[config.mk]
export PLATFORM = asap7
export DESIGN_NAME = sky_lsu
export DESIGN_NICKNAME = d
export VERILOG_FILES = /design/src/rtl/sky_lsu.sv
export SDC_FILE = /design/constraint.sdc
export NUM_CORES = 1
export LEC_CHECK = 0
export ABC_AREA = 0
export BUFFER_PORTS_ARGS = -buffer_cell BUFx2_ASAP7_75t_R
export CAP_MARGIN = 10
export CORE_UTILIZATION = 58
export CORNER = TC
export CTS_BUF_LIST = BUFx16f_ASAP7_75t_R
export CTS_CLUSTER_DIAMETER = 5
export DETAILED_ROUTE_END_ITERATION = 12
export GPL_TIMING_DRIVEN = 0
export MAX_ROUTING_LAYER = M5
export PLACE_DENSITY = 0.93
export SYNTH_ARGS = -nofsm -noshare
export SYNTH_HDL_FRONTEND = slang
export SYNTH_SLANG_ARGS = --single-unit
[constraint.sdc]
# times in ps, capacitances in fF
create_clock -name clk -period 440 [get_ports clk]
set_input_delay 22 -clock clk [delete_from_list [all_inputs] [get_ports clk]]
set_output_delay 22 -clock clk [all_outputs]
set_load 5 [all_outputs]
[src/rtl/sky_lsu.sv]
// Load/store unit driving a single-port word memory with 1-cycle read latency.
// Sub-word stores have no byte enables available, so they are done as read-modify-write.
module sky_lsu #(
    parameter int unsigned MEM_WORDS  = 1024,
    parameter bit          ADDR_CHECK = 1'b1
) (
    input  logic        clk,
    input  logic        reset,
    input  logic        req_valid_i,
    output logic        req_ready_o,
    input  logic        req_write_i,
    input  logic [1:0]  req_size_i,
    input  logic        req_signed_i,
    input  logic [31:0] req_addr_i,
    input  logic [31:0] req_wdata_i,
    output logic        resp_valid_o,
    input  logic        resp_ready_i,
    output logic [31:0] resp_data_o,
    output logic [1:0]  resp_error_o,
    output logic [31:0] mem_address_o,
    output logic        mem_read_en_o,
    output logic        mem_write_en_o,
    output logic [31:0] mem_write_data_o,
    input  logic [31:0] mem_read_data_i,
    output logic [2:0]  dbg_state_o
);
    // Handshakes: a transfer happens on a rising clk edge where valid && ready;
    // valid never depends combinationally on ready, and payload holds while valid && !ready.
    typedef enum logic [2:0] {IDLE, RD, RD_WAIT, WR, RESP} state_t;

    localparam logic [29:0] MEM_WORDS_W = 30'(MEM_WORDS);

    state_t      state_q, state_d;
    logic [29:0] widx_q, widx_d;
    logic [1:0]  lane_q, lane_d;
    logic [1:0]  size_q, size_d;
    logic        signed_q, signed_d;
    logic        write_q, write_d;
    logic [31:0] word_q, word_d;
    logic [31:0] data_q, data_d;
    logic [1:0]  err_q, err_d;

    logic [1:0]  acc_err;
    logic [7:0]  rd_byte;
    logic [15:0] rd_half;
    logic [31:0] ld_val;
    logic [31:0] merged;

    always_comb begin
        acc_err = 2'd0;
        if (req_size_i == 2'd3) begin
            acc_err = 2'd3;
        end else if ((req_size_i == 2'd1 && req_addr_i[0]) ||
                     (req_size_i == 2'd2 && req_addr_i[1:0] != 2'd0)) begin
            acc_err = 2'd1;
        end else if (ADDR_CHECK && req_addr_i[31:2] >= MEM_WORDS_W) begin
            acc_err = 2'd2;
        end
    end

    // Lane extraction for loads and lane merge for RMW stores, both from the read word.
    always_comb begin
        rd_byte = mem_read_data_i[{lane_q, 3'b000} +: 8];
        rd_half = lane_q[1] ? mem_read_data_i[31:16] : mem_read_data_i[15:0];
        case (size_q)
            2'd0:    ld_val = {{24{signed_q & rd_byte[7]}}, rd_byte};
            2'd1:    ld_val = {{16{signed_q & rd_half[15]}}, rd_half};
            default: ld_val = mem_read_data_i;
        endcase
        merged = mem_read_data_i;
        if (size_q == 2'd0) begin
            merged[{lane_q, 3'b000} +: 8] = word_q[7:0];
        end else begin
            merged[{lane_q[1], 4'b0000} +: 16] = word_q[15:0];
        end
    end

    always_comb begin
        state_d  = state_q;
        widx_d   = widx_q;
        lane_d   = lane_q;
        size_d   = size_q;
        signed_d = signed_q;
        write_d  = write_q;
        word_d   = word_q;
        data_d   = data_q;
        err_d    = err_q;
        case (state_q)
            IDLE: begin
                if (req_valid_i) begin
                    widx_d   = ADDR_CHECK ? req_addr_i[31:2] : req_addr_i[31:2] % MEM_WORDS_W;
                    lane_d   = req_addr_i[1:0];
                    size_d   = req_size_i;
                    signed_d = req_signed_i;
                    write_d  = req_write_i;
                    word_d   = req_wdata_i;
                    data_d   = 32'd0;
                    err_d    = acc_err;
                    if (acc_err != 2'd0) begin
                        state_d = RESP;
                    end else if (req_write_i && req_size_i == 2'd2) begin
                        state_d = WR;
                    end else begin
                        state_d = RD;
                    end
                end
            end
            RD: state_d = RD_WAIT;
            RD_WAIT: begin
                if (write_q) begin
                    word_d  = merged;
                    state_d = WR;
                end else begin
                    data_d  = ld_val;
                    state_d = RESP;
                end
            end
            WR: state_d = RESP;
            RESP: begin
                if (resp_ready_i) begin
                    state_d = IDLE;
                end
            end
            default: state_d = IDLE;
        endcase
    end

    always_ff @(posedge clk) begin
        if (reset) begin
            state_q  <= IDLE;
            widx_q   <= 30'd0;
            lane_q   <= 2'd0;
            size_q   <= 2'd0;
            signed_q <= 1'b0;
            write_q  <= 1'b0;
            word_q   <= 32'd0;
            data_q   <= 32'd0;
            err_q    <= 2'd0;
        end else begin
            state_q  <= state_d;
            widx_q   <= widx_d;
            lane_q   <= lane_d;
            size_q   <= size_d;
            signed_q <= signed_d;
            write_q  <= write_d;
            word_q   <= word_d;
            data_q   <= data_d;
            err_q    <= err_d;
        end
    end

    assign req_ready_o      = (state_q == IDLE);
    assign resp_valid_o     = (state_q == RESP);
    assign resp_data_o      = data_q;
    assign resp_error_o     = err_q;
    assign mem_read_en_o    = (state_q == RD);
    assign mem_write_en_o   = (state_q == WR);
    assign mem_address_o    = (state_q == RD || state_q == RD_WAIT || state_q == WR) ?
                              {widx_q, 2'b00} : 32'd0;
    assign mem_write_data_o = (state_q == WR) ? word_q : 32'd0;
    assign dbg_state_o      = 3'(state_q);

endmodule

[asap7_excerpts/config.mk]
# Excerpt of asap7/config.mk
# A value set with ?= is a default, which the design's own settings replace.
export DONT_USE_CELLS          = *x1p*_ASAP7* *xp*_ASAP7*
export DONT_USE_CELLS          += SDF* ICG*
export PLACE_DENSITY ?= 0.60
export MIN_ROUTING_LAYER       ?= M2
export MIN_CLK_ROUTING_LAYER   ?= M4
export MAX_ROUTING_LAYER       ?= M7
[asap7_excerpts/tech.lef]
# Excerpt of asap7/lef/asap7_tech_1x_201209.lef
LAYER M2
  TYPE ROUTING ;
  DIRECTION HORIZONTAL ;
  WIDTH 0.018 ;
  PITCH 0.045 0.036 ;
END M2
LAYER M3
  TYPE ROUTING ;
  DIRECTION VERTICAL ;
  PITCH 0.036 ;
  WIDTH 0.018 ;
END M3
LAYER M4
  TYPE ROUTING ;
  DIRECTION HORIZONTAL ;
  PITCH 0.048 ;
  WIDTH 0.024 ;
END M4
LAYER M5
  TYPE ROUTING ;
  DIRECTION VERTICAL ;
  PITCH 0.048 ;
  WIDTH 0.024 ;
END M5
LAYER M6
  TYPE ROUTING ;
  DIRECTION HORIZONTAL ;
  PITCH 0.064 ;
  WIDTH 0.032 ;
END M6
LAYER M7
  TYPE ROUTING ;
  DIRECTION VERTICAL ;
  PITCH 0.064 ;
  WIDTH 0.032 ;
  TYPE ROUTING ;
  DIRECTION VERTICAL ;
END M7
# Excerpt of asap7/lef/asap7sc7p5t_28_R_1x_220121a.lef
SITE asap7sc7p5t
  CLASS CORE ;
  SIZE 0.054 BY 0.270 ;
END asap7sc7p5t
[asap7_excerpts/setRC.tcl]
# Excerpt of asap7/setRC.tcl
# kohm/um and fF/um, for estimates until the routed wires are extracted.
set_layer_rc -layer M2 -resistance 4.62311E-02 -capacitance 1.84542E-01
set_layer_rc -layer M3 -resistance 3.63251E-02 -capacitance 1.53955E-01
set_layer_rc -layer M4 -resistance 2.03083E-02 -capacitance 1.89434E-01
set_layer_rc -layer M5 -resistance 1.93005E-02 -capacitance 1.71593E-01
set_layer_rc -layer M6 -resistance 1.18619E-02 -capacitance 1.76146E-01
set_layer_rc -layer M7 -resistance 1.25311E-02 -capacitance 1.47030E-01
set_wire_rc -signal -resistance 3.23151E-02 -capacitance 1.73323E-01
set_wire_rc -clock -resistance 5.13971E-02 -capacitance 1.44549E-01
[asap7_excerpts/cells.lib]
/* An excerpt, not the whole library; the values are those that the flow read. It holds, for a
   selection of cell families, the type with the most instances after synthesis of run 1. Some cells
   of the worst setup path after synthesis of run 1 are included. Some of that path's arcs have
   their delay table, in full. Further tables are examples, with their first few index points only.
   All files have the units and conditions of the first. Other cells, attributes and tables are
   omitted. */
/* asap7/lib/NLDM/asap7sc7p5t_INVBUF_RVT_TT_nldm_220122.lib.gz */
library (asap7sc7p5t_INVBUF_RVT_TT_nldm_211120) {
  delay_model : table_lookup;
  capacitive_load_unit (1,ff);
  leakage_power_unit : "1pW";
  time_unit : "1ps";
  voltage_unit : "1V";
  input_threshold_pct_fall : 50;
  input_threshold_pct_rise : 50;
  nom_temperature : 25;
  nom_voltage : 0.7;
  output_threshold_pct_fall : 50;
  output_threshold_pct_rise : 50;
  slew_lower_threshold_pct_fall : 10;
  slew_lower_threshold_pct_rise : 10;
  slew_upper_threshold_pct_fall : 90;
  slew_upper_threshold_pct_rise : 90;
  operating_conditions (PVT_0P7V_25C) {
    process : 1;
    temperature : 25;
    voltage : 0.7;
  }
  lu_table_template (delay_template_7x7_x1) {
    variable_1 : input_net_transition;
    variable_2 : total_output_net_capacitance;
  }
  cell (BUFx3_ASAP7_75t_R) {
    area : 0.08748;
    pin (Y) {
      direction : output;
      function : "A";
      timing () {
        related_pin : "A";
        timing_sense : positive_unate;
        timing_type : combinational;
        cell_fall (delay_template_7x7_x1) {
          index_1 ("5, 10, 20, 40, 80, 160, 320");
          index_2 ("1.44, 2.88, 5.76, 11.52, 23.04, 46.08, 92.16");
          values ( \
            "16.6395, 18.8667, 22.6254, 29.2754, 41.9648, 67.0208, 116.975", \
            "18.3329, 20.5664, 24.3236, 30.9962, 43.6936, 68.7655, 118.733", \
            "22.0225, 24.2364, 27.9728, 34.4761, 47.1618, 72.2073, 122.171", \
            "28.2286, 30.5576, 34.4179, 41.1153, 53.6814, 78.6843, 128.637", \
            "36.802, 39.3076, 43.3931, 50.3196, 63.009, 88.0221, 137.98", \
            "48.5232, 51.374, 55.7983, 62.9923, 75.8811, 100.929, 150.946", \
            "64.3952, 67.6884, 72.6856, 80.5673, 93.6845, 118.575, 168.232" \
          );
        }
      }
    }
    pin (A) {
      direction : input;
      capacitance : 0.62959;
    }
  }
}
/* asap7/lib/NLDM/asap7sc7p5t_OA_RVT_TT_nldm_211120.lib.gz */
library (asap7sc7p5t_OA_RVT_TT_nldm_211120) {
  cell (OA211x2_ASAP7_75t_R) {
    area : 0.11664;
    leakage_power () {
      value : 158.446;
    }
    pin (Y) {
      direction : output;
      function : "(A1 * B * C) + (A2 * B * C)";
    }
    pin (A1) {
      direction : input;
      capacitance : 0.488092;
    }
    pin (A2) {
      direction : input;
      capacitance : 0.516908;
    }
    pin (B) {
      direction : input;
      capacitance : 0.393812;
    }
    pin (C) {
      direction : input;
      capacitance : 0.404454;
    }
  }
}
/* asap7/lib/NLDM/asap7sc7p5t_SEQ_RVT_TT_nldm_220123.lib */
library (asap7sc7p5t_SEQ_RVT_TT_nldm_220123) {
  lu_table_template (delay_template_7x7) {
    variable_1 : input_net_transition;
    variable_2 : total_output_net_capacitance;
  }
  power_lut_template (passive_power_template_7x1) {
    variable_1 : input_transition_time;
  }
  cell (DFFHQNx1_ASAP7_75t_R) {
    area : 0.2916;
    leakage_power () {
      value : 229.737;
    }
    pin (QN) {
      direction : output;
      function : "IQN";
      timing () {
        related_pin : "CLK";
        timing_sense : non_unate;
        timing_type : rising_edge;
        cell_rise (delay_template_7x7) {
          index_1 ("5, 10, 20, 40, 80, 160, 320");
          index_2 ("0.72, 1.44, 2.88, 5.76, 11.52, 23.04, 46.08");
          values ( \
            "46.8856, 51.7585, 59.6949, 73.0025, 96.6372, 142.289, 233.065", \
            "48.6113, 53.4897, 61.4278, 74.7336, 98.3684, 144.016, 234.801", \
            "51.8696, 56.7494, 64.6866, 77.9935, 101.628, 147.28, 238.056", \
            "57.2704, 62.1524, 70.0953, 83.3979, 107.046, 152.682, 243.462", \
            "64.7174, 69.5804, 77.5282, 90.8352, 114.478, 160.117, 250.894", \
            "74.8327, 79.7006, 87.6505, 100.964, 124.6, 170.263, 261.046", \
            "88.0252, 92.9301, 100.866, 114.184, 137.832, 183.475, 274.383" \
          );
        }
      }
    }
    pin (CLK) {
      direction : input;
      capacitance : 0.474736;
      internal_power () {
        when : "(!D * !QN)";
        fall_power (passive_power_template_7x1) {
          index_1 ("5, 10, 20");
          values ( \
            "0.573837, 0.570405, 0.564506" \
          );
        }
      }
    }
    pin (D) {
      direction : input;
      capacitance : 0.558822;
    }
    ff (IQN,IQNN) {
      clocked_on : "CLK";
      next_state : "!D";
    }
  }
}
/* asap7/lib/NLDM/asap7sc7p5t_SIMPLE_RVT_TT_nldm_211120.lib.gz */
library (asap7sc7p5t_SIMPLE_RVT_TT_nldm_211120) {
  lu_table_template (delay_template_7x7_x1) {
    variable_1 : input_net_transition;
    variable_2 : total_output_net_capacitance;
  }
  cell (AND3x1_ASAP7_75t_R) {
    area : 0.08748;
    pin (Y) {
      direction : output;
      function : "(A * B * C)";
      timing () {
        related_pin : "B";
        timing_sense : positive_unate;
        timing_type : combinational;
        cell_rise (delay_template_7x7_x1) {
          index_1 ("5, 10, 20, 40, 80, 160, 320");
          index_2 ("0.72, 1.44, 2.88, 5.76, 11.52, 23.04, 46.08");
          values ( \
            "22.9573, 26.7061, 33.1734, 44.982, 67.8443, 113.285, 204.001", \
            "24.1001, 27.8392, 34.2918, 46.1185, 68.9829, 114.424, 205.138", \
            "26.3619, 30.0796, 36.5231, 48.3377, 71.2109, 116.645, 207.375", \
            "30.2558, 34.1009, 40.6426, 52.5282, 75.4107, 120.863, 211.598", \
            "36.0929, 39.9638, 46.6283, 58.6928, 81.8073, 127.282, 218.033", \
            "44.0733, 48.1499, 54.9234, 67.0659, 90.2441, 136.11, 226.82", \
            "55.2132, 59.7234, 66.812, 79.244, 102.313, 148.075, 239.221" \
          );
        }
      }
    }
    pin (A) {
      direction : input;
      capacitance : 0.589755;
    }
    pin (B) {
      direction : input;
      capacitance : 0.553015;
    }
    pin (C) {
      direction : input;
      capacitance : 0.55229;
    }
  }
  cell (NAND2x1_ASAP7_75t_R) {
    area : 0.08748;
    leakage_power () {
      value : 91.2355;
    }
    pin (Y) {
      direction : output;
      function : "(!A) + (!B)";
    }
    pin (A) {
      direction : input;
      capacitance : 0.990183;
    }
    pin (B) {
      direction : input;
      capacitance : 0.990331;
    }
  }
}
==> After elaboration in Yosys (flattened, before gate mapping) <==
Index checks and enable logic that the tools add are counted.
W data, S select, Z words.
{ "totals": {"ff_bits": 105, "input_bits": 104, "output_inout_bits": 105, "word_cells": 68} }
{ "op_classes": {"add_sub_neg": 2, "n_lt_le_gt_ge": 1, "eq_ne": 12, "n_shift": 5, "mux": 22, "bitwise": 2, "reduce_logical": 15} }
{ "ops": {"columns": ["op", "n"], "rows": [
  ["$mux W32", 7],
  ["$pmux W32 S2", 3],
  ["$bwmux W32", 2],
  ["$shift A16 B7 Y32 const A", 1],
  ["$shift A8 B7 Y32 const A", 1],
  ["$shiftx A16 B7 Y32", 1],
  ["$shiftx A32 B6 Y8", 1],
  ["$shiftx A8 B7 Y32", 1],
  ["$ge A30 B11 Y1 const B", 1],
  ["$mux W16", 1],
  ["$pmux W3 S5", 1],
  ["$neg A5 Y7", 2],
  ["$mux W3", 4],
  ["$mux W2", 4],
  ["$eq A3 B2 Y1 const B", 2],
  ["$ne A2 B2 Y1 const B", 3],
  ["$reduce_and A3 Y1", 2],
  ["$reduce_bool A2 Y1", 3],
  ["$eq A2 B1 Y1 const B", 2],
  ["$eq A2 B2 Y1 const B", 2],
  ["$reduce_and A2 Y1", 2],
  ["$eq A3 B1 Y1 const B", 1],
  ["$eq A3 B3 Y1 const B", 1],
  ["$logic_and A1 B1 Y1", 3],
  ["other kinds (5)", 8]
]} }

==> Depth between registers and ports, before layout <==
Gate-level depths: netlist of run 1.
{ "depth": {"ltp_word": 9, "mapped_depth": 8, "depth_no_buf": 5} }

==> Least setup slack after synthesis of run 1 <==
OpenSTA, ideal clock, no wires.
{ "synth_timing": {"path_kind": "reg2reg", "from": "reg state_q[0], in the netlist dbg_state_o[0]", "to": "reg widx_q[19]", "setup_time_ps": 20.1, "arrival_ps": 247.9, "setup_slack_ps": 172.0, "path_stages_with_launch": 8, "path_buffers": 3, "synth_period_minus_slack_ps": 268.0, "path_cell_list": "DFFHQNx1 AND3x1 BUFx3 NAND2x1 BUFx3 BUFx3 NAND2x1 OA211x2"} }
{ "synth_via": {"elab_chain_len": 2} }
{ "synth_lines": {"columns": ["item", "line_no", "text"], "rows": [
  ["start, declared", "33", "state_t state_q, state_d;"],
  ["start signal, assigned", "140", "state_q <= state_d;"],
  ["$logic_not A3 Y1", null, null],
  ["named net req_ready_o", "10", "output logic req_ready_o,"],
  ["$reduce_and A2 Y1 (no source line)", null, null],
  ["end signal, assigned", "141", "widx_q <= widx_d;"],
  ["end, declared", "34", "logic [29:0] widx_q, widx_d;"]
]} }
The timed path passes the listed nets, and every way through them passes these cells.
A chain may end at the register's enable or synchronous reset.

==> Worst setup path in the final report of run 1 <==
{ "layout_timing": {"from": "reg state_q[2], in the netlist dbg_state_o[2]", "to": "out mem_write_data_o[12]"} }
{ "layout_via": {"elab_chain_len": 2} }
{ "layout_lines": {"columns": ["item", "line_no", "text"], "rows": [
  ["$eq A3 B2 Y1", "160", "assign mem_write_data_o = (state_q == WR) ? word_q : 32'd0;"],
  ["$mux W32", "160", null],
  ["end, declared", "23", "output logic [31:0] mem_write_data_o,"]
]} }
No other way between the ends.

==> Use of the excerpt's cells after synthesis of run 1 <==
{ "synth_cell_usage": {"columns": ["cell", "n", "total_area_um2"], "rows": [
  ["DFFHQNx1", 105, 30.618],
  ["NAND2x1", 81, 7.086],
  ["OA211x2", 72, 8.398],
  ["AND3x1", 13, 1.137],
  ["BUFx3", 8, 0.700],
  ["types not in the excerpt (32)", 461, 44.600],
  ["all cells", 740, 92.539]
]} }

==> Worst setup path after synthesis of run 1, arc by arc <==
OpenSTA, ideal clock, no wires.
{ "synth_path_start": {"path_kind": "reg2reg", "launch_clock_arrival_ps": 0.0} }
{ "synth_arcs": {"columns": ["cell", "arc", "edges", "input_slew_ps", "load_cap_fF", "arc_delay_ps", "t_out_ps"], "rows": [
  ["DFFHQNx1", "CLK->QN", "rise->rise", 0.0, 5.81, 71.5, 71.5],
  ["AND3x1", "B->Y", "rise->rise", 61.2, 0.63, 32.9, 104.3],
  ["BUFx3", "A->Y", "rise->rise", 13.2, 8.90, 29.0, 133.4],
  ["NAND2x1", "B->Y", "rise->fall", 30.0, 1.70, 16.0, 149.4],
  ["BUFx3", "A->Y", "fall->fall", 18.9, 5.41, 27.1, 176.5],
  ["BUFx3", "A->Y", "fall->fall", 16.8, 9.90, 31.5, 208.0],
  ["NAND2x1", "B->Y", "fall->rise", 26.5, 0.39, 13.0, 221.0],
  ["OA211x2", "B->Y", "rise->rise", 15.5, 0.56, 26.9, 247.9]
]} }
{ "synth_path_end": {"arrival_ps": 247.9, "required_ps": 419.9, "setup_slack_ps": 172.0} }

==> results.py, run 1 <==
metrics = {
    "drt": {
        "wirelength_m2_um": 776,
        "vias": 7926,
        "wl_m3_um": 1110,
        "drc": 0,
        "wl_um": 2430,
        "via_per_inst": 7.51,
        "drtPass1Iterations": 4,
        "wl_per_cell_um": 2.30,
        "drt_iter0_drc": 253,
        "ant_nets": 0,
        "wl_m4_um": 404,
    },
    "sta": {
        "finalSetupViolations": 0,
        "skew_ps": 4.80,
        "setup_tns_ps": 0,
        "hold_viol_final": 0,
        "worstMarginPinSlew_ps": 69.3,
        "max_freq_mhz": 3170,
        "slew_headroom": 0.783,
        "period_needed_ps": 315,
        "drv_slew": 0,
        "period_share": 0.716,
        "rsz0062_at_grt": "no",
    },
    "cts": {
        "htreeDepth": 3,
        "clock-sinks": 105,
        "cts.path.max_buffers": 2,
        "cts_tree": "built",
        "worstSkewPairLatency_ps": 50,
        "clock-root-buffer": "BUFx16f",
        "cts_buffers": 9,
        "clkTransAtPathRegs_ps": 13,
    },
    "floorplanning": {
        "fp.dieArea_um2": 214,
        "dieHeight_um": 14.6,
        "core_um2": 156,
        "initial_core_util": 0.592,
        "num_rows": 46,
        "fp.dieW_um": 14.6,
        "io_pins": 209,
    },
    "setup_path": {
        "worstPathArrival_ps": 293,
        "critPathKind": "flop to output port",
        "required_ps": 418,
        "cp.buffers_inverters": 5,
        "worstRegToRegCells": 7,
        "slowest_stage": "DFFHQNx1",
        "cpLargestDelayFamily": "buffers and inverters",
        "worstPathMaxFanout": 10,
        "crit_path_end_kind": "output port",
        "cpMostUsedCell": "BUFx2",
        "slowest_delay_ps": 53,
        "crit_chain": "BUFx6f > INVx1 > OR3x1 > BUFx2 > BUFx2 > NOR2x1 > BUFx2",
        "start_kind": "flop",
        "critical_path_depth": 7,
    },
    "synthesis": {
        "syn_area_per_cell_um2": 0.125,
        "synthFlopType": "DFFHQNx1",
        "synth_area_um2": 92.5,
        "async_flop_share": 0,
        "ys_ff_latch": 105,
        "synthDistinctLibCells": 37,
        "synth_top_cell_by_area": "DFFHQNx1",
        "synthTopCellsByArea": "DFFHQNx1, OA211x2, NAND2x1",
        "synth_top_area_share": 0.331,
        "ys_seq_area_frac": 0.331,
        "netlist_instances": 740,
        "synth_warnings": 1,
    },
    "layout": {
        "postLayoutCoreUtil": 0.731,
        "final_cell_mix": "BUFx2, DFFHQNx1, NAND2x1, NOR2x1, OA211x2",
        "layout_commonest_cell": "BUFx2",
        "fill_cells": 811,
        "design_area_um2": 114,
        "nets": 1062,
        "diodes": 0,
        "drive_gt1_frac": 0.464,
        "area_growth_pct": 23.4,
    },
    "power_and_ir_drop": {
        "pwr_density_cell_nw_per_um2": 8640,
        "p_leak_nw": 101,
        "p_total_mw": 0.987,
        "vdd_drop_max_uv": 2950,
    },
    "worst_hold_path": {
        "hold_path_class": "input port to flop",
        "min_path_cells": 3,
    },
    "placed_design": {
        "numPortBuffers": 205,
        "dpl-instance-area_um2": 110,
        "place.gp.congestion": 0.679,
        "dpl.hpwl_um": 1940,
    },
    "grt": {
        "grt_pass1_wl_um": 3710,
        "grt_pass1_vias": 7304,
        "track_usage": 0.179,
        "overflow": 0,
        "grt_max_degree": 18,
    },
    "status": {
        "status": "finished clean",
    },
    "run": {
        "max_cap_violations": 0,
    },
}
==> where the power goes <==
group	internal, mW	leakage, nW	switching, mW	total (mW)
logic	0.146	71.9	0.184	0.330
clock network	0.162	5.64	0.117	0.279
registers	0.344	23.6	0.0330	0.377
total	0.652	101	0.334	0.987
==> worst min-delay path, cell delays in order <==
cell and delay (ps):
BUFx2 16, AOI21x1 11, AOI221x1 13
==> what timing repair did <==
item | CTS | global route
gates resized for setup | 0 | 0
setup buffers | 0 | 0
endpoints found under the hold margin | 1 | 0
hold buffers | 1 | 0
==> cell type report <==
type | instances | area, µm² | area share
Buffer | 68 | 5.82 | 0.0510
Multi-Input combinational cell | 498 | 53.0 | 0.464
Clock buffer | 10 | 3.21 | 0.0281
Tie cell | 2 | 0.0875 | 0.000766
Inverter | 68 | 3.05 | 0.0267
Clock inverter | 6 | 0.685 | 0.00600
Tap cell | 92 | 2.68 | 0.0235
Sequential cell | 105 | 30.6 | 0.268
Timing Repair Buffer | 206 | 15.0 | 0.132
==> sequential cells by signal, summed over array words and instances (netlist names) <==
| signal | count |
|---|---|
| dbg_state_o | 3 |
| lane_q | 2 |
| resp_data_o | 32 |
| resp_error_o | 2 |
| signed_q | 1 |
| size_q | 2 |
| widx_q | 30 |
| word_q | 32 |
| write_q | 1 |
==> worst paths after layout <==
kind	start	slack (ps)	to
min	req_wdata_i[25]	2	word_q[25]
max	dbg_state_o[2]	125	mem_write_data_o[12]
min reg2reg	word_q[25]	64	word_q[25]
max reg2reg	dbg_state_o[0]	151	resp_data_o[29]
==> routing by layer <==
metal / GRT usage / part of all wire / vias up
M1: - / - / 3026
M7: - / 0 / -
M6: - / 0 / 0
M4: 0.0666 / 0.17 / 141
M2: 0.294 / 0.32 / 4032
M5: 0.0508 / 0.055 / 0
M3: 0.265 / 0.46 / 727
==> through the flow <==
stage	setup slack (ps)	hold WS, ps	instances
2_1_floorplan	172	33.3	741
3_3_place_gp	156	52.6	1038
3_5_place_dp	155	53.0	1038
4_1_cts	124	1.29	1055
5_1_grt	112	0.287	1055
6_report	125	1.85	1055
==> synth_stat cells, types with 6 or more instances <==
| master | instances |
|---|---|
| AOI211x1 | 32 |
| AO22x1 | 6 |
| OR3x1 | 26 |
| OA22x2 | 8 |
| AO221x1 | 10 |
| INVx1 | 65 |
| AND3x1 | 13 |
| OA211x2 | 72 |
| NAND2x1 | 81 |
| BUFx2 | 51 |
| DFFHQNx1 | 105 |
| AOI21x1 | 19 |
| OA21x2 | 36 |
| AOI221x1 | 9 |
| OR2x2 | 8 |
| OR4x1 | 12 |
| NOR2x1 | 72 |
| AO32x1 | 8 |
| AND2x2 | 21 |
| BUFx6f | 7 |
| AO21x1 | 51 |
| BUFx3 | 8 |
==> logic make-up after synthesis <==
| family | count (synthesis) | synth area share |
|---|---|---|
| compound gates | 258 | 0.341 |
| simple gates | 240 | 0.232 |
| buf+inv | 136 | 0.0958 |
| flops | 105 | 0.331 |
| other cells | 1 | 0.000473 |
(Power assumes the default switching activity.)
==> inputs of run 2 (changes only) <==
--- a/config.mk
+++ b/config.mk
@@ -8,14 +8,14 @@
 export ABC_AREA = 0
 export BUFFER_PORTS_ARGS = -buffer_cell BUFx2_ASAP7_75t_R
 export CAP_MARGIN = 10
-export CORE_UTILIZATION = 58
+export CORE_UTILIZATION = 49
 export CORNER = TC
 export CTS_BUF_LIST = BUFx16f_ASAP7_75t_R
 export CTS_CLUSTER_DIAMETER = 5
 export DETAILED_ROUTE_END_ITERATION = 12
 export GPL_TIMING_DRIVEN = 0
 export MAX_ROUTING_LAYER = M5
-export PLACE_DENSITY = 0.93
+export PLACE_DENSITY = 0.84
 export SYNTH_ARGS = -nofsm -noshare
 export SYNTH_HDL_FRONTEND = slang
 export SYNTH_SLANG_ARGS = --single-unit
==> constraint.sdc (replaced) <==
# times in ps, capacitances in fF
create_clock -name clk -period 270 [get_ports clk]
set_input_delay 13.5 -clock clk [delete_from_list [all_inputs] [get_ports clk]]
set_output_delay 13.5 -clock clk [all_outputs]
set_load 5 [all_outputs]
==> results.py, run 2 (same netlist as run 1, synthesis figures left out) <==
metrics = {
    "power_and_ir_drop": {
        "switching_share": 0.329,
        "cell_internal_pwr_mw": 1.14,
        "pwr_density_cell_nw_per_um2": 13600,
        "combPwrFrac": 0.344,
        "pwr-share-clk": 0.290,
        "p_switching_mw": 0.560,
        "p_total_mw": 1.70,
        "seqPwrFrac": 0.366,
        "p_leak_nw": 123,
        "vdd_drop_max_uv": 6600,
    },
    "floorplanning": {
        "fp.dieArea_um2": 248,
        "dieHeight_um": 15.7,
        "core_um2": 185,
        "fp.dieW_um": 15.7,
        "num_rows": 50,
        "io_pins": 209,
        "initial_core_util": 0.500,
    },
    "layout": {
        "instances_no_fill": 1133,
        "final_cell_mix": "BUFx2, DFFHQNx1, NAND2x1, OA211x2, INVx1",
        "fill_cells": 911,
        "nets": 1132,
        "diodes": 0,
        "multi_input_area_um2": 54.5,
        "layout_commonest_cell": "BUFx2",
        "seq_area_um2": 30.6,
        "drive_gt1_frac": 0.525,
        "postLayoutCoreUtil": 0.676,
        "area_growth_pct": 35.3,
    },
    "setup_path": {
        "r2r_slack_ps": 5,
        "worstPathArrival_ps": 264,
        "slowest_stage": "DFFHQNx2",
        "critPathKind": "flop to output port",
        "r2r-end": "word_q[6]",
        "crit_chain": "OR3x1 > BUFx6f > BUFx6f > NOR2x1 > BUFx3",
        "cpMostUsedCell": "BUFx6f",
        "worstPathMaxFanout": 6,
        "cpLargestDelayFamily": "flip-flops",
        "crit_path_end_kind": "output port",
        "r2r_start": "dbg_state_o[0]",
        "start_kind": "flop",
        "required_ps": 257,
        "worstRegToRegCells": 6,
        "cp.buffers_inverters": 3,
        "slowest_delay_ps": 78,
    },
    "cts": {
        "clock-sinks": 105,
        "htreeDepth": 3,
        "cts.path.max_buffers": 2,
        "cts_tree": "built",
        "worstSkewPairLatency_ps": 49,
        "clock-root-buffer": "BUFx16f",
        "cts_buffers": 9,
        "clkTransAtPathRegs_ps": 14,
    },
    "sta": {
        "skew_ps": 3.85,
        "period_share": 1.03,
        "layout_setup_ws_ps": -7.31,
        "drv_slew": 0,
        "period_needed_ps": 277,
        "finalSetupViolations": 30,
        "hold_viol_final": 0,
        "worstMarginPinSlew_ps": 76.5,
        "slew_headroom": 0.761,
        "max_freq_mhz": 3610,
        "rsz0062_at_grt": "yes",
    },
    "grt": {
        "grt_max_degree": 17,
        "track_usage": 0.167,
        "grt_pass1_wl_um": 4000,
        "grt_pass1_vias": 7618,
        "overflow": 0,
    },
    "drt": {
        "wl_per_cell_um": 2.38,
        "drc": 0,
        "ant_nets": 0,
        "vias": 8316,
        "via_per_inst": 7.34,
        "drtPass1Iterations": 4,
        "drt_iter0_drc": 257,
        "wl_um": 2690,
    },
    "worst_hold_path": {
        "min_to": "resp_data_o[22]",
        "hp-start": "mem_read_data_i[22]",
        "hold_path_class": "input port to flop",
        "min_path_cells": 3,
    },
    "status": {
        "status": "complete, but fails checks",
        "violations": "negative setup slack",
    },
    "placed_design": {
        "dpl.hpwl_um": 1990,
        "dp_cells": 1046,
        "place.gp.congestion": 0.719,
        "pre_cts_ws_ps": -13.2,
        "numPortBuffers": 205,
    },
    "run": {
        "max_cap_violations": 0,
    },
}
==> run 2: cell count changes in the layout (fill, tap and decap cells not counted), sizes merged <==
| cell | before | now |
|---|---|---|
| BUF | 284 | 356 |
| CKINVDC | 1 | 0 |
| INV | 73 | 72 |
==> run 2: how the worst max path moves through the flow <==
stage | startpoint | endpoint | slack [ps] | cells past startpoint
final | dbg_state_o[0] | mem_write_data_o[25] | -7 | 5
after global routing | dbg_state_o[0] | mem_write_data_o[25] | -14 | 5
after CTS | dbg_state_o[0] | mem_address_o[20] | -8 | 5
after detailed placement | dbg_state_o[0] | word_q[6] | -13 | 6
after global placement | dbg_state_o[0] | word_q[6] | -15 | 6
after floorplan | dbg_state_o[0] | widx_q[19] | 2 | 7
==> run 2: power by group through the flow <==
| stage | sequential (mW) | clock [mW] | combinational, mW |
|---|---|---|---|
| 2_1_floorplan | 0.619 | 0 | 0.427 |
| 3_3_place_gp | 0.627 | 0 | 0.531 |
| 3_5_place_dp | 0.628 | 0 | 0.534 |
| 4_1_cts | 0.618 | 0.494 | 0.559 |
| 5_1_grt | 0.625 | 0.509 | 0.606 |
| 6_report | 0.622 | 0.494 | 0.585 |
==> run 2: metal layers <==
layer	wire length, µm	global-route usage
M2	943	0.283
M7	0	-
M6	0	-
M3	1270	0.253
M5	105	0.0340
M4	368	0.0554
==> run 2: repair_timing <==
item / in CTS / in global routing
pin swaps: 2 / 2
resized for setup: 93 / 75
setup endpoints to repair: 106 / 111
cloned: 4 / 1
setup buffers: 9 / 8
hold buffers: 50 / 0
endpoints found under the hold margin: 49 / 0
==> run 2: area by class of cell <==
| type | count | area share |
|---|---|---|
| tie cells | 2 | 0.000699 |
| clock buffers | 12 | 0.0307 |
| clock inverters | 4 | 0.00175 |
| flip-flops and latches | 105 | 0.245 |
| multi-input cells | 498 | 0.435 |
| well taps | 100 | 0.0233 |
| inverters | 68 | 0.0247 |
| repair buffers | 277 | 0.185 |
| plain buffers | 67 | 0.0540 |
==> run 2: through the flow <==
stage / setup TNS, ps / hold WS (ps) / cell area (µm²)
after global routing: -332 / 0.624 / 125
after global placement: -291 / 44.9 / 110
after detailed placement: -258 / 45.7 / 110
after floorplan: 0 / 24.8 / 92.6
after CTS: -196 / 0.170 / 122
final: -133 / 1.62 / 125
==> run 2: tightest hold or removal path, cell delays in order <==
cell and delay [ps]:
BUFx2 20, NAND2x1 13, AOI211x1 16
==> inputs of run 3 (changes only) <==
--- a/config.mk
+++ b/config.mk
@@ -5,7 +5,7 @@
 export SDC_FILE = /design/constraint.sdc
 export NUM_CORES = 1
 export LEC_CHECK = 0
-export ABC_AREA = 0
+export ABC_AREA = 1
 export BUFFER_PORTS_ARGS = -buffer_cell BUFx2_ASAP7_75t_R
 export CAP_MARGIN = 10
 export CORE_UTILIZATION = 49
==> results.py, run 3 <==
metrics = {
    "status": {
        "status": "complete, but fails checks",
        "violations": "negative setup slack",
    },
    "synthesis": {
        "synthTopCellsByArea": "DFFHQNx1, NAND2x1, NOR2x1",
        "synth_area_um2": 97.0,
        "synth_top_area_share": 0.316,
        "yosysMostFrequentCell": "DFFHQNx1",
        "ys_seq_area_frac": 0.316,
        "synth_top_cell_by_area": "DFFHQNx1",
        "synthFlopType": "DFFHQNx1",
        "ys_ff_latch": 105,
        "async_flop_share": 0,
        "ys_top_cells_by_count": "DFFHQNx1, NAND2x1, NOR2x1",
        "synth_warnings": 1,
        "netlist_instances": 822,
        "syn_area_per_cell_um2": 0.118,
        "synthDistinctLibCells": 33,
    },
    "floorplanning": {
        "io_pins": 209,
        "num_rows": 51,
        "dieHeight_um": 16.1,
        "initial_core_util": 0.502,
        "fp.dieArea_um2": 258,
        "core_um2": 193,
        "fp.dieW_um": 16.1,
    },
    "sta": {
        "hold_viol_final": 0,
        "hold_ws_ps": 7.31,
        "period_share": 1.02,
        "rsz0062_at_grt": "yes",
        "drv_slew": 0,
        "max_freq_mhz": 3620,
        "worstMarginPinSlew_ps": 77.1,
        "finalSetupViolations": 42,
        "skew_ps": 4.67,
        "layout_setup_ws_ps": -6.25,
        "slew_headroom": 0.759,
        "period_needed_ps": 276,
    },
    "layout": {
        "diodes": 0,
        "multi_input_area_um2": 58.8,
        "area_growth_pct": 32.3,
        "drive_gt1_frac": 0.502,
        "nets": 1212,
        "postLayoutCoreUtil": 0.664,
        "seq_area_um2": 30.6,
        "fill_cells": 1030,
        "final_cell_mix": "BUFx2, DFFHQNx1, NOR2x1, NAND2x1, INVx1",
        "instances_no_fill": 1215,
        "layout_commonest_cell": "BUFx2",
    },
    "drt": {
        "wirelength_m2_um": 914,
        "wl_m3_um": 1270,
        "wl_um": 2690,
        "drtPass1Iterations": 5,
        "drc": 0,
        "wl_m4_um": 374,
        "ant_nets": 0,
        "via_per_inst": 7.12,
        "drt_iter0_drc": 220,
        "wl_per_cell_um": 2.21,
        "vias": 8652,
    },
    "grt": {
        "grt_pass1_vias": 7951,
        "overflow": 0,
        "track_usage": 0.160,
        "grt_pass1_wl_um": 4090,
        "grt_max_degree": 18,
    },
    "power_and_ir_drop": {
        "p_total_mw": 1.75,
        "vdd_drop_max_uv": 5550,
        "pwr_density_cell_nw_per_um2": 13700,
        "p_leak_nw": 124,
    },
    "cts": {
        "cts.path.max_buffers": 2,
        "cts_tree": "built",
        "clkTransAtPathRegs_ps": 13,
        "worstSkewPairLatency_ps": 49,
        "clock-root-buffer": "BUFx16f",
        "htreeDepth": 3,
        "cts_buffers": 9,
        "clock-sinks": 105,
    },
    "setup_path": {
        "cp.buffers_inverters": 4,
        "crit_path_end_kind": "output port",
        "r2r_slack_ps": -3,
        "slowest_delay_ps": 70,
        "startpoint": "dbg_state_o[2]",
        "worstPathMaxFanout": 5,
        "r2r-end": "word_q[0]",
        "r2r_start": "dbg_state_o[0]",
        "endpoint": "mem_write_data_o[1]",
        "cpLargestDelayFamily": "buffers and inverters",
        "cpMostUsedCell": "BUFx6f",
        "start_kind": "flop",
        "critPathKind": "flop to output port",
        "worstRegToRegCells": 10,
        "worstPathArrival_ps": 263,
        "slowest_stage": "DFFHQNx2",
        "required_ps": 257,
        "crit_chain": "BUFx6f > NAND2x2 > NOR2x2 > INVx3 > BUFx6f > NOR2x1 > BUFx3",
        "critical_path_depth": 7,
    },
    "placed_design": {
        "place.gp.congestion": 0.661,
        "dp_cells": 1130,
        "numPortBuffers": 205,
        "dpl.hpwl_um": 2070,
    },
    "run": {
        "max_cap_violations": 0,
    },
    "worst_hold_path": {
        "hold_path_class": "input port to flop",
    },
}
[run 3: cell families (layout without fill, tap and decap cells)]
logic type | after synthesis | count (layout) | synth area share
AO/OA/AOI/OAI | 303 | 303 | 0.345
buffers and inverters | 149 | 439 | 0.0934
flip-flops | 105 | 105 | 0.316
other | 1 | 2 | 0.000451
AND/OR/NAND/NOR | 264 | 264 | 0.245
[run 3: stage by stage]
stage	setup TNS [ps]	setup slack, ps	instance area (µm²)
6_report	-104	-6.25	128
2_1_floorplan	-718	-30.3	98.5
3_5_place_dp	-1990	-59.4	116
3_3_place_gp	-1799	-56.2	116
4_1_cts	-168	-7.38	126
5_1_grt	-590	-12.7	128
[run 3: report_power, final]
group	total (mW)	internal [mW]	switching, mW
clock network	0.429	0.240	0.189
registers	0.611	0.565	0.0457
logic	0.713	0.319	0.394
[run 3: how the worst min path moves through the flow]
stage                    start          to  cells after the start
5_1_grt        req_wdata_i[21]  word_q[21]                      4
6_report       req_wdata_i[21]  word_q[21]                      4
3_5_place_dp   req_wdata_i[23]  word_q[23]                      3
4_1_cts         req_wdata_i[0]   word_q[0]                      3
3_3_place_gp   req_wdata_i[23]  word_q[23]                      3
2_1_floorplan  req_wdata_i[21]  word_q[21]                      2
[run 3: what timing repair did]
item | in CTS | in global routing
endpoints found under the setup margin | 151 | 117
pin swaps | 9 | 7
endpoints found under the hold margin | 42 | 0
gates resized for setup | 46 | 49
gates cloned | 1 | 5
setup buffers | 19 | 3
hold buffers | 42 | 0
[run 3: worst min-delay path: stages]
cell     delay (ps)
BUFx2            15
BUFx2            18
AOI21x1          11
AOI21x1          10
[run 3: area by class of cell]
cell class              instances  area share
flip-flops and latches        105       0.239
well taps                     102      0.0232
repair buffers                274       0.167
clock inverters                 7     0.00591
multi-input cells             567       0.459
plain buffers                  67      0.0532
tie cells                       2    0.000682
inverters                      82      0.0301
clock buffers                   9      0.0225
[run 3: routing by layer]
layer | up-vias | GRT usage | part of all wire
M1 | 3319 | - | -
M2 | 4473 | 0.272 | 0.34
M3 | 725 | 0.246 | 0.47
M4 | 135 | 0.0417 | 0.14
M5 | 0 | 0.0411 | 0.048
M6 | 0 | - | 0
M7 | - | - | 0
